<file path="src/rtl/vmicro16_apb_ex_master_pkg.sv">
// rtl/vmicro16_apb_ex_master_pkg.sv - PADDR field layout, SWEX result codes and bridge FSM encoding
// Shared with the exclusive BRAM so both ends decode PADDR identically.
package vmicro16_apb_ex_master_pkg;

  localparam logic [15:0] APB_SWEX_SUCCESS = 16'h0000;
  localparam logic [15:0] APB_SWEX_FAIL    = 16'h0001;

  typedef enum logic [1:0] {
    ST_IDLE   = 2'd0,
    ST_SETUP  = 2'd1,
    ST_ACCESS = 2'd2,
    ST_DONE   = 2'd3
  } apb_state_e;

  function automatic int lwex_bit(input int apb_width);
    return apb_width - 1;
  endfunction

  function automatic int swex_bit(input int apb_width);
    return apb_width - 2;
  endfunction

  function automatic int core_id_msb(input int apb_width);
    return apb_width - 3;
  endfunction

endpackage

</file>
<file path="src/rtl/vmicro16_apb_watchdog.sv">
// rtl/vmicro16_apb_watchdog.sv - loadable down-counter that flags the cycle consuming its last tick
module vmicro16_apb_watchdog #(
  parameter int WIDTH = 8
) (
  input  logic             clk,
  input  logic             reset,
  input  logic             clear,
  input  logic             load,
  input  logic [WIDTH-1:0] load_value,
  input  logic             en,
  output logic             expired
);

  logic [WIDTH-1:0] count_q;
  logic [WIDTH-1:0] count_d;

  always_comb begin
    count_d = count_q;
    if (clear) begin
      count_d = '0;
    end else if (load) begin
      count_d = load_value;
    end else if (en) begin
      count_d = count_q - 1'b1;
    end
  end

  // Expiry is combinational so the owner can leave on the same cycle the limit is hit.
  assign expired = en && !clear && !load && (count_q == WIDTH'(1));

  always_ff @(posedge clk or negedge reset) begin
    if (!reset) begin
      count_q <= '0;
    end else begin
      count_q <= count_d;
    end
  end

endmodule

</file>
<file path="src/rtl/vmicro16_apb_ex_master.sv">
// rtl/vmicro16_apb_ex_master.sv - per-core APB master bridge carrying LWEX/SWEX flags and core ID in PADDR
module vmicro16_apb_ex_master
  import vmicro16_apb_ex_master_pkg::*;
#(
  parameter int                    APB_WIDTH      = 20,
  parameter int                    DATA_WIDTH     = 16,
  parameter int                    ADDR_WIDTH     = 16,
  parameter int                    CORE_ID        = 0,
  parameter int                    CORE_ID_BITS   = 2,
  parameter logic [DATA_WIDTH-1:0] SWEX_SUCCESS   = DATA_WIDTH'(APB_SWEX_SUCCESS),
  parameter int                    TIMEOUT_CYCLES = 255
) (
  input  logic                  clk,
  input  logic                  reset,
  input  logic                  req_valid,
  output logic                  req_ready,
  input  logic                  req_write,
  input  logic                  req_lwex,
  input  logic                  req_swex,
  input  logic [ADDR_WIDTH-1:0] req_addr,
  input  logic [DATA_WIDTH-1:0] req_wdata,
  output logic                  resp_valid,
  output logic [DATA_WIDTH-1:0] resp_rdata,
  output logic                  resp_swex_ok,
  output logic                  resp_err,
  output logic [APB_WIDTH-1:0]  w_PADDR,
  output logic                  w_PWRITE,
  output logic                  w_PSELx,
  output logic                  w_PENABLE,
  output logic [DATA_WIDTH-1:0] w_PWDATA,
  input  logic [DATA_WIDTH-1:0] w_PRDATA,
  input  logic                  w_PREADY
);

  localparam int LWEX_BIT = lwex_bit(APB_WIDTH);
  localparam int SWEX_BIT = swex_bit(APB_WIDTH);
  localparam int CID_MSB  = core_id_msb(APB_WIDTH);
  localparam int WD_WIDTH = (TIMEOUT_CYCLES < 2) ? 1 : $clog2(TIMEOUT_CYCLES + 1);
  localparam bit WD_EN    = (TIMEOUT_CYCLES != 0);
  localparam logic [CORE_ID_BITS-1:0] CORE_ID_F = CORE_ID_BITS'(CORE_ID);

  apb_state_e state_q, state_d;
  logic [APB_WIDTH-1:0]  paddr_q, paddr_d, req_paddr;
  logic                  pwrite_q, pwrite_d;
  logic [DATA_WIDTH-1:0] pwdata_q, pwdata_d;
  logic [DATA_WIDTH-1:0] rdata_q, rdata_d;
  logic                  swex_ok_q, swex_ok_d;
  logic                  err_q, err_d;
  logic                  wd_expired;
  logic                  timeout;

  vmicro16_apb_watchdog #(.WIDTH(WD_WIDTH)) u_watchdog (
    .clk        (clk),
    .reset      (reset),
    .clear      ((state_q == ST_IDLE) || (state_q == ST_DONE)),
    .load       (state_q == ST_SETUP),
    .load_value (WD_WIDTH'(TIMEOUT_CYCLES)),
    .en         (WD_EN && (state_q == ST_ACCESS) && !w_PREADY),
    .expired    (wd_expired)
  );

  assign timeout = WD_EN && wd_expired;

  always_ff @(posedge clk or negedge reset) begin
    if (!reset) begin
      state_q   <= ST_IDLE;
      paddr_q   <= '0;
      pwrite_q  <= 1'b0;
      pwdata_q  <= '0;
      rdata_q   <= '0;
      swex_ok_q <= 1'b0;
      err_q     <= 1'b0;
    end else begin
      state_q   <= state_d;
      paddr_q   <= paddr_d;
      pwrite_q  <= pwrite_d;
      pwdata_q  <= pwdata_d;
      rdata_q   <= rdata_d;
      swex_ok_q <= swex_ok_d;
      err_q     <= err_d;
    end
  end

  always_comb begin
    state_d = state_q;
    case (state_q)
      ST_IDLE:   if (req_valid) state_d = (req_lwex && req_swex) ? ST_DONE : ST_SETUP;
      ST_SETUP:  state_d = ST_ACCESS;
      ST_ACCESS: if (w_PREADY || timeout) state_d = ST_DONE;
      default:   state_d = ST_IDLE;
    endcase
  end

  always_comb begin
    req_paddr                             = '0;
    req_paddr[ADDR_WIDTH-1:0]             = req_addr;
    req_paddr[CID_MSB -: CORE_ID_BITS]    = CORE_ID_F;
    req_paddr[LWEX_BIT]                   = req_lwex;
    req_paddr[SWEX_BIT]                   = req_swex;
    paddr_d   = paddr_q;
    pwrite_d  = pwrite_q;
    pwdata_d  = pwdata_q;
    rdata_d   = rdata_q;
    swex_ok_d = swex_ok_q;
    err_d     = err_q;
    if ((state_q == ST_IDLE) && req_valid) begin
      if (req_lwex && req_swex) begin
        rdata_d   = '0;
        swex_ok_d = 1'b0;
        err_d     = 1'b1;
      end else begin
        paddr_d  = req_paddr;
        pwrite_d = req_write | req_swex;
        pwdata_d = req_wdata;
      end
    end
    // PREADY wins over a watchdog hit on the same cycle.
    if (state_q == ST_ACCESS) begin
      if (w_PREADY) begin
        rdata_d   = w_PRDATA;
        swex_ok_d = paddr_q[SWEX_BIT] && (w_PRDATA == SWEX_SUCCESS);
        err_d     = 1'b0;
      end else if (timeout) begin
        rdata_d   = '0;
        swex_ok_d = 1'b0;
        err_d     = 1'b1;
      end
    end
  end

  always_comb begin
    req_ready  = 1'b0;
    w_PSELx    = 1'b0;
    w_PENABLE  = 1'b0;
    resp_valid = 1'b0;
    case (state_q)
      ST_IDLE:   req_ready = 1'b1;
      ST_SETUP:  w_PSELx = 1'b1;
      ST_ACCESS: begin
        w_PSELx   = 1'b1;
        w_PENABLE = 1'b1;
      end
      default:   resp_valid = 1'b1;
    endcase
  end

  assign w_PADDR      = paddr_q;
  assign w_PWRITE     = pwrite_q;
  assign w_PWDATA     = pwdata_q;
  assign resp_rdata   = rdata_q;
  assign resp_swex_ok = swex_ok_q;
  assign resp_err     = err_q;

endmodule

</file>
<file path="config.mk">
export PLATFORM = ihp-sg13g2
export DESIGN_NAME = vmicro16_apb_ex_master
export DESIGN_NICKNAME = d
export VERILOG_FILES = /design/src/rtl/vmicro16_apb_ex_master_pkg.sv /design/src/rtl/vmicro16_apb_watchdog.sv /design/src/rtl/vmicro16_apb_ex_master.sv
export SDC_FILE = /design/constraint.sdc
export NUM_CORES = 1
export LEC_CHECK = 0
export ABC_AREA = 1
export BUFFER_PORTS_ARGS = -buffer_cell sg13g2_buf_2
export CAP_MARGIN = 30
export CORE_UTILIZATION = 37
export DETAILED_ROUTE_END_ITERATION = 16
export SLEW_MARGIN = 20
export SYNTH_ARGS = -nofsm -noshare
export SYNTH_HDL_FRONTEND = slang
export SYNTH_HIERARCHICAL = 1
export SYNTH_SLANG_ARGS = --single-unit
</file>
<file path="constraint.sdc">
create_clock -name clk -period 1.89 [get_ports clk]
set_clock_uncertainty 0.05 [all_clocks]
set_input_delay 0.2835 -clock clk [delete_from_list [all_inputs] [get_ports clk]]
set_output_delay 0.2835 -clock clk [all_outputs]
set_load 0.1 [all_outputs]
</file>
==> results of run 1 <==
[through the flow]
stage | instances | hold slack, ns | cell area [um^2] | total power (W)
2_1_floorplan | 353 | 0.216 | 5480 | 0.00554
3_5_place_dp | 480 | 0.234 | 6460 | 0.00620
5_1_grt | 498 | 0.0452 | 6850 | 0.00752
4_1_cts | 498 | 0.0560 | 6850 | 0.00722
3_3_place_gp | 480 | 0.234 | 6460 | 0.00615
6_report | 498 | 0.0716 | 6850 | 0.00716
[worst reg2reg max path: cells and delay by family (launching register included)]
kind / cells / stage delay (ns)
AO/OA/AOI/OAI: 1 / 0.16
flip-flops: 1 / 0.25
buffers and inverters: 2 / 0.27
AND/OR/NAND/NOR: 7 / 0.77
[final timing paths]
path                                  startpoint               endpoint  slack, ns  cells past startpoint
max in group asynchronous                  reset               resp_err       1.13                      3
min reg2reg                u_watchdog/count_q[6]  u_watchdog/count_q[6]       0.24                      2
min in group asynchronous                  reset             w_PADDR[9]       0.12                      1
max reg2reg                           state_q[0]          resp_rdata[5]       0.29                     10
min                                  req_addr[9]             w_PADDR[9]       0.07                      3
max                                   state_q[0]          resp_rdata[5]       0.29                     10
[kinds of logic after synthesis]
kind of cell	count (synthesis)
buffers and inverters	70
and+or+nand+nor	151
other	2
DFF	63
AOI/OAI and AO/OA	59
[where the power goes]
part,switching [W],internal [W]
Combinational,0.00263,0.000689
Sequential,0.000210,0.00263
Clock,0.000363,0.000637
Total,0.00321,0.00395
[final cells by class]
class | instances | area [um^2] | share of cell area [%]
Inverter | 56 | 310 | 4.53
Timing Repair Buffer | 141 | 1220 | 17.9
Sequential cell | 63 | 3090 | 45.0
Multi-Input combinational cell | 210 | 1760 | 25.7
Tie cell | 10 | 72.6 | 1.06
Clock inverter | 1 | 5.44 | 0.0794
Clock buffer | 17 | 392 | 5.72
[synth_stat cells]
library cell,number
tiehi,1
nor2_2,5
and2_1,1
nand2b_2,2
tielo,1
buf_1,2
nand2b_1,3
nand2_1,81
o21ai_1,45
nand3_1,28
dfrbpq_1,63
a21oi_1,13
a22oi_1,1
nor2b_1,1
inv_2,3
buf_4,2
nand2_2,4
nand3b_1,1
buf_2,2
buf_8,8
nor2_1,18
nor3_1,6
inv_1,53
nor2b_2,1
[sequential cells by signal, indices dropped and copies added (netlist names)]
register and count:
w_PWRITE 1, w_PWDATA 16, resp_err 1, resp_rdata 16, u_watchdog/count_q 8, resp_swex_ok 1
state_q 2, w_PADDR 18
[routing by layer]
layer | up-vias | global-route usage (%) | wire length, um
Metal5 | - | 0 | 0
Metal1 | 1434 | - | -
Metal2 | 1124 | 16.6 | 6280
Metal4 | 0 | 0 | 74
Metal3 | 18 | 10.7 | 5120
==> results.py, run 1 <==
metrics = {
    "setup_path": {
        "critPathRequiredTime_ns": 2.05,
        "cp_common_cell": "nor2_1",
        "worst_path_max_delay_cell": "dfrbpq_1",
        "critPathTopFamily": "simple AND/OR/NAND/NOR gates",
        "crit_fanout": 8,
        "startpoint_type": "flop",
        "arrival_ns": 1.76,
        "path_cells": "inv_1 > nor2_1 > nor2_1 > nor2_2 > nand3b_1 > nor3_1 > o21ai_1 > buf_1 > nand3_1 > nand2_1",
        "cp_num_buf_inv": 2,
        "slowest_delay_ns": 0.25,
        "worstSetupPathType": "flop to flop",
        "crit_path_end_kind": "flop",
    },
    "floorplanning": {
        "n_tap_cell": 0,
        "rows": 31,
        "design.core.area_mm2": 0.0141,
        "dieArea_mm2": 0.0244,
        "die_h_um": 156,
        "start_util_pct": 38.4,
        "ioPinCount": 114,
        "die_w_um": 156,
    },
    "yosys": {
        "netlist_area_mm2": 0.00542,
        "synth_area_leader_cell": "dfrbpq_1",
        "synth_top_area_share_pct": 56.9,
        "synth_compound_area_share_pct": 9.90,
        "yosys_warnings": 4,
        "ys_seq_elements": 63,
        "synthMuxAreaShare_pct": 0,
        "ys_types": 24,
        "synth_area_per_cell_um2": 15.7,
        "yosys-top-cells-area": "dfrbpq_1, nand2_1, o21ai_1, inv_1, nand3_1",
        "synth_comb_area_leader": "simple AND/OR/NAND/NOR gates",
        "synth-simple-area-share_pct": 22.6,
        "syn_inst": 345,
        "synthXorXnorAreaFrac_pct": 0,
        "yosysSeqAreaShare_pct": 56.9,
    },
    "drt": {
        "dr.pass1.iters": 4,
        "final_antenna_net_count": 0,
        "dr_total_vias": 2576,
        "wl_mm": 11.5,
        "drc": 0,
        "first_iter_violations": 159,
        "routedWlPerCell_um": 23.0,
        "vias_per_cell": 5.17,
    },
    "sta": {
        "maxSlewViolCount": 0,
        "fin_ws_ns": 0.288,
        "setup_viol": 0,
        "rsz0062_at_grt": "false",
        "finalCritPeriodShare_pct": 84.8,
        "fmax_mhz": 624,
        "worstMarginPinSlew_ns": 0.232,
        "finalWorstPathRequiredPeriod_ns": 1.60,
        "setup_tns_ns": 0,
        "hold_violations": 0,
        "maxSlewHeadroom_pct": 90.8,
        "fanout_violations": 1,
    },
    "clock_network": {
        "cts.sinks": 63,
        "clk_latency_ns": 0.32,
        "clockRootBuffer": "buf_4",
        "cts-resized-gates": 0,
        "hold_buffers": 0,
        "postCtsSetupRepairBufs": 0,
        "cts_buffer_depth": 2,
        "tritoncts": "built",
        "cts-buffers-inserted": 17,
        "h-tree-depth": 4,
        "cts.clk_slew.worst_paths_ns": 0.03,
    },
    "pwr": {
        "p_leak_nw": 485,
        "vdd_drop_max_mv": 15.1,
        "p_per_area_mw_per_mm2": 1040,
    },
    "placement": {
        "place.port_buffers": 111,
        "routabilityCongestion": 0.576,
        "pre_cts_ws_ns": 0.336,
        "hpwl_mm": 9.30,
    },
    "layout": {
        "fin_nets": 554,
        "diodes": 0,
        "layout_commonest_cell": "buf_2",
        "area_growth_pct": 26.4,
        "most-common-layout-cells": "buf_2, nand2_1, dfrbpq_1, inv_1, o21ai_1",
        "utilization_pct": 48.5,
        "drive_gt1_share_pct": 28.7,
        "fillers": 879,
    },
    "run_status": {
        "status": "complete, but fails checks",
        "violations": "fanout limit",
    },
    "global_routing": {
        "grt.total_usage_pct": 6.65,
        "grt_pass1_vias": 2752,
        "overflow": 0,
        "grt_max_degree": 17,
        "antenna_found_initial": 0,
        "grt_pass1_wl_mm": 17.9,
    },
    "min_path": {
        "hp-class": "input pin to flop",
    },
    "flow_run": {
        "maxCapViolCount": 0,
    },
}
(Power assumes the default switching activity.)
==> inputs of run 2 (changes only) <==
Settings changed: ABC_AREA 1 to 0.
Clock period 1.89 ns to 1.54 ns, I/O delays scaled along.
==> results.py, run 2 <==
metrics = {
    "global_routing": {
        "grt_pass1_wl_mm": 15.9,
        "grt_pass1_vias": 2417,
        "antenna_found_initial": 0,
        "grt_max_degree": 17,
        "overflow": 0,
        "grt.total_usage_pct": 6.12,
    },
    "setup_path": {
        "worstSetupPathType": "flop to flop",
        "reg2reg_to": "resp_rdata[12]",
        "arrival_ns": 1.56,
        "r2r_slack_ns": 0.14,
        "ff2ff_path_depth": 11,
        "worst_path_max_delay_cell": "dfrbpq_1",
        "crit_fanout": 8,
        "crit_path_end_kind": "flop",
        "slowest_delay_ns": 0.22,
        "r2r-start": "state_q[1]",
        "critPathRequiredTime_ns": 1.69,
        "path_cells": "nor2b_2 > or2_2 > inv_4 > nor2_2 > nand3_1 > nor2_2 > nand2_1 > o21ai_1 > and2_2 > buf_4 > o21ai_1",
        "startpoint_type": "flop",
    },
    "drt": {
        "dr_total_vias": 2193,
        "vias_per_cell": 5.44,
        "drc": 0,
        "routedWlPerCell_um": 26.2,
        "wl_mm": 10.5,
        "first_iter_violations": 105,
        "final_antenna_net_count": 0,
        "dr.pass1.iters": 6,
    },
    "layout": {
        "multi_input_comb_area_mm2": 0.00178,
        "area_growth_pct": 27.9,
        "largest_reg_flops": 18,
        "drive_gt1_share_pct": 37.7,
        "regArea_mm2": 0.00309,
        "fillers": 765,
        "layout_commonest_cell": "buf_2",
        "fin_nets": 459,
        "most-common-layout-cells": "buf_2, dfrbpq_1, nand2_1, mux2_1, o21ai_1",
        "diodes": 0,
    },
    "sta": {
        "maxSlewHeadroom_pct": 90.7,
        "fanout_violations": 1,
        "fmax_mhz": 712,
        "finalCritPeriodShare_pct": 91.1,
        "setup_viol": 0,
        "maxSlewViolCount": 0,
        "whs_ns": 0.0186,
        "worstMarginPinSlew_ns": 0.233,
        "hold_violations": 0,
        "setup_tns_ns": 0,
        "finalWorstPathRequiredPeriod_ns": 1.40,
    },
    "yosys": {
        "ys_types": 36,
        "synth_area_per_cell_um2": 20.8,
        "synthTopCellsByCount": "dfrbpq_1, nand2_1, mux2_1",
        "syn_inst": 250,
        "ys_seq_elements": 63,
        "yosysSeqAreaShare_pct": 59.5,
        "synth_area_leader_cell": "dfrbpq_1",
        "yosys-top-cells-area": "dfrbpq_1, mux2_1, nand2_1, o21ai_1, buf_16",
        "synth_top_area_share_pct": 59.5,
        "synth.most_common_cell": "dfrbpq_1",
        "synth_top_flop_cell": "dfrbpq_1",
        "yosys_warnings": 4,
        "netlist_area_mm2": 0.00519,
    },
    "floorplanning": {
        "start_util_pct": 38.8,
        "dieArea_mm2": 0.0235,
        "design.core.area_mm2": 0.0134,
        "die_h_um": 153,
        "ioPinCount": 114,
        "die_w_um": 153,
        "rows": 30,
        "n_tap_cell": 0,
    },
    "run_status": {
        "status": "complete, but fails checks",
        "violations": "fanout limit",
    },
    "clock_network": {
        "cts.clk_slew.worst_paths_ns": 0.03,
        "h-tree-depth": 4,
        "hold_buffers": 0,
        "cts_buffer_depth": 2,
        "clk_latency_ns": 0.33,
        "tritoncts": "built",
        "cts.sinks": 63,
        "clockRootBuffer": "buf_4",
        "cts-buffers-inserted": 17,
    },
    "pwr": {
        "netSwitchingFraction_pct": 43.6,
        "pwr-share-comb_pct": 46.6,
        "seq_power_share_pct": 39.7,
        "p_sw_w": 0.00389,
        "p_per_area_mw_per_mm2": 1340,
        "vdd_drop_max_mv": 13.8,
        "clkPwrFrac_pct": 13.7,
        "p_leak_nw": 468,
        "p_int_w": 0.00502,
    },
    "min_path": {
        "min_to": "w_PWRITE",
        "min_path_cells": 3,
        "hp-class": "input pin to flop",
        "min-delay-start": "req_write",
    },
    "flow_run": {
        "maxCapViolCount": 0,
    },
    "placement": {
        "routabilityCongestion": 0.548,
        "hpwl_mm": 8.59,
        "place.port_buffers": 111,
    },
}
==> run 2: cell types whose count changed after synthesis, moves of 6 or more <==
| cell | previous run | this run |
|---|---|---|
| inv_1 | 53 | 9 |
| nand2_1 | 81 | 40 |
| mux2_1 | 0 | 29 |
| nand3_1 | 28 | 6 |
| o21ai_1 | 45 | 26 |
| nor2_1 | 18 | 12 |
==> run 2: logic make-up after synthesis <==
family | count (synthesis) | synth area share, %
simple gates | 82 | 13.5
flops | 63 | 59.5
compound gates | 43 | 7.73
mux | 32 | 11.3
buf+inv | 23 | 6.29
xor+xnor | 5 | 1.40
other cells | 2 | 0.280
==> run 2: cell type report <==
| type | count | area share [%] |
|---|---|---|
| clock buffers | 17 | 5.90 |
| inverters | 9 | 0.820 |
| flip-flops and latches | 63 | 46.5 |
| clock inverters | 1 | 0.0820 |
| repair buffers | 141 | 18.8 |
| tie cells | 10 | 1.09 |
| multi-input cells | 162 | 26.8 |
==> run 2: stage by stage <==
stage               setup WS (ns)  cell area (um^2)  std cells  util (%)  total power (W)
floorplan                  -0.362              5310        258         -          0.00695
global placement           0.0787              6210        382      46.3          0.00768
detailed placement         0.0300              6210        382      46.3          0.00772
CTS                        0.0166              6600        400      49.3          0.00896
global route            -0.000562              6640        403      49.6          0.00927
finish                      0.136              6640        403      49.6          0.00891
==> run 2: worst max-delay path: cells and delay by family (launching register included) <==
family / cells / cell delay, ns
buffers and inverters: 2 / 0.17
flip-flops: 1 / 0.22
AND/OR/NAND/NOR: 7 / 0.70
AO/OA/AOI/OAI: 2 / 0.13
==> run 2: routing by layer <==
layer	GRT usage, %	vias to the layer above	wire, um
Metal1	-	1187	-
Metal2	13.9	991	5100
Metal3	10.9	15	5380
Metal4	0	0	61
Metal5	0	-	0
==> run 2: what timing repair did <==
action                                  4_1_cts  5_1_grt
setup buffers                                 0        3
endpoints found under the setup margin        0       15
endpoints found under the hold margin         0        0
gates resized for setup                       0        4
==> run 2: worst max-delay path by stage <==
stage | slack, ns | cells past startpoint | from | to
after global placement | 0.08 | 12 | state_q[0] | resp_rdata[9]
after detailed placement | 0.03 | 12 | state_q[0] | resp_rdata[12]
after floorplan | -0.36 | 13 | state_q[1] | resp_rdata[10]
after CTS | 0.02 | 12 | state_q[0] | resp_rdata[12]
after global routing | -0.0006 | 12 | state_q[0] | resp_rdata[11]
final | 0.14 | 11 | state_q[1] | resp_rdata[12]
==> run 2: power by group through the flow <==
stage | Sequential, W | Clock, W | Combinational [W]
finish | 0.00354 | 0.00122 | 0.00415
global route | 0.00362 | 0.00133 | 0.00433
CTS | 0.00355 | 0.00125 | 0.00416
detailed placement | 0.00356 | 0 | 0.00416
global placement | 0.00355 | 0 | 0.00413
floorplan | 0.00571 | 0 | 0.00124
==> inputs of run 3 (changes only) <==
Settings changed: CTS_BUF_LIST set to sg13g2_buf_4 sg13g2_buf_8 sg13g2_buf_16.
==> results.py, run 3 (synthesis results as in run 2) <==
metrics = {
    "drt": {
        "routedWlPerCell_um": 25.9,
        "dr_total_vias": 2427,
        "first_iter_violations": 142,
        "drc": 0,
        "vias_per_cell": 5.29,
        "dr.pass1.iters": 4,
        "wl_mm": 11.9,
        "final_antenna_net_count": 0,
    },
    "placement": {
        "routabilityCongestion": 0.548,
        "hpwl_mm": 8.59,
        "postPlaceCellArea_mm2": 0.00621,
        "placed_cells": 382,
        "place.port_buffers": 111,
    },
    "floorplanning": {
        "die_w_um": 153,
        "design.core.area_mm2": 0.0134,
        "dieArea_mm2": 0.0235,
        "ioPinCount": 114,
        "die_h_um": 153,
        "rows": 30,
        "n_tap_cell": 0,
        "start_util_pct": 38.8,
    },
    "pwr": {
        "p_leak_nw": 422,
        "p_per_area_mw_per_mm2": 1260,
        "vdd_drop_max_mv": 11.8,
    },
    "clock_network": {
        "h-tree-depth": 4,
        "clockRootBuffer": "buf_4",
        "clk_latency_ns": 0.45,
        "cts.clk_slew.worst_paths_ns": 0.03,
        "cts_buffer_depth": 2,
        "cts.sinks": 63,
        "tritoncts": "built",
        "cts-buffers-inserted": 17,
    },
    "setup_path": {
        "arrival_ns": 1.76,
        "startpoint_type": "flop",
        "crit_fanout": 6,
        "r2r_slack_ns": 0.07,
        "critPathRequiredTime_ns": 1.83,
        "crit_path_end_kind": "flop",
        "worstSetupPathType": "flop to flop",
    },
    "sta": {
        "worstMarginPinSlew_ns": 0.326,
        "finalCritPeriodShare_pct": 95.6,
        "maxSlewHeadroom_pct": 87.0,
        "rsz0062_at_grt": "true",
        "maxSlewViolCount": 0,
        "hold_violations": 0,
        "fanout_violations": 1,
        "fmax_mhz": 679,
        "setup_viol": 0,
        "finalWorstPathRequiredPeriod_ns": 1.47,
    },
    "layout": {
        "most-common-layout-cells": "buf_2, dfrbpq_1, dlygate4sd3_1, nand2_1, mux2_1",
        "diodes": 0,
        "regArea_mm2": 0.00309,
        "area_growth_pct": 52.7,
        "multi_input_comb_area_mm2": 0.00178,
        "final_area_mm2": 0.00792,
        "fin_nets": 515,
        "largest_reg_flops": 18,
        "drive_gt1_share_pct": 34.0,
        "final_cells": 459,
        "layout_commonest_cell": "buf_2",
        "fillers": 662,
    },
    "global_routing": {
        "grt.total_usage_pct": 6.90,
        "grt_max_degree": 17,
        "grt_pass1_vias": 2583,
        "overflow": 0,
        "grt_pass1_wl_mm": 18.0,
        "antenna_found_initial": 0,
    },
    "min_path": {
        "hp-class": "flop to flop",
    },
    "run_status": {
        "violations": "fanout limit",
        "status": "complete, but fails checks",
    },
    "flow_run": {
        "maxCapViolCount": 0,
    },
}
run 3: cell count changes in the layout (fill, tap and decap cells not counted):
cell	delta
buf_8	-16
dfrbpq_2	+1
buf_1	-3
dlygate4sd3_1	+57
a21o_2	+1
buf_2	+1
a21o_1	-1
buf_4	+1
dfrbpq_1	-1
buf_16	+16
run 3: worst paths after layout:
kind / startpoint / end / cells past startpoint
hold reg to reg: resp_rdata[6] / resp_rdata[6] / 2
hold / removal: resp_rdata[6] / resp_rdata[6] / 2
min in group asynchronous: reset / resp_rdata[4] / 2
setup reg to reg: state_q[1] / w_PADDR[19] / 7
setup / recovery: state_q[1] / w_PADDR[19] / 7
max in group asynchronous: reset / w_PWDATA[3] / 4
run 3: report_power, final:
| group | total [W] | internal [W] | switching, W |
|---|---|---|---|
| clock network | 0.00216 | 0.00159 | 0.000576 |
| logic | 0.00430 | 0.00110 | 0.00320 |
| registers | 0.00355 | 0.00326 | 0.000298 |
| total | 0.0100 | 0.00594 | 0.00407 |
run 3: worst max-delay path, stage by stage (launching register included):
cell	delay [ns]
dfrbpq_2	0.20
buf_2	0.10
nor2_2	0.08
nand2_2	0.09
nor2_1	0.06
dlygate4sd3_1	0.37
a21oi_1	0.03
dlygate4sd3_1	0.38
run 3: layout make-up:
class,count,area share [%]
multi-input combinational,162,22.5
tie,10,0.916
clock inverter,1,0.0687
inverter,9,0.687
sequential,63,39.0
clock buffer,17,9.34
timing repair buffer,197,27.5
run 3: what timing repair did:
action | in CTS | in global routing
hold buffers | 57 | 0
hold endpoints to repair | 59 | 0
setup buffers | 0 | 2
endpoints found under the setup margin | 0 | 19
gates resized for setup | 0 | 9
run 3: per-layer routing:
metal   track usage (%)  wire length [um]  vias up  share of wire [%]
Metal4                0               147        0                1.2
Metal1                -                 -     1300                  -
Metal3             11.0              5470       24                 46
Metal5                0                 0        -                  0
Metal2             17.3              6280     1103                 53
run 3: per-stage QoR:
stage          setup WS [ns]  hold WS [ns]  TNS [ns]  total power (W)  utilization (%)
6_report              0.0671         0.241         0           0.0100             59.2
5_1_grt             -0.00609         0.251   -0.0115           0.0104             59.2
4_1_cts               0.0231         0.245         0           0.0100             58.9
3_5_place_dp          0.0300         0.235         0          0.00772             46.3
3_3_place_gp          0.0787         0.232         0          0.00768             46.3
2_1_floorplan         -0.362         0.277     -5.89          0.00695                -
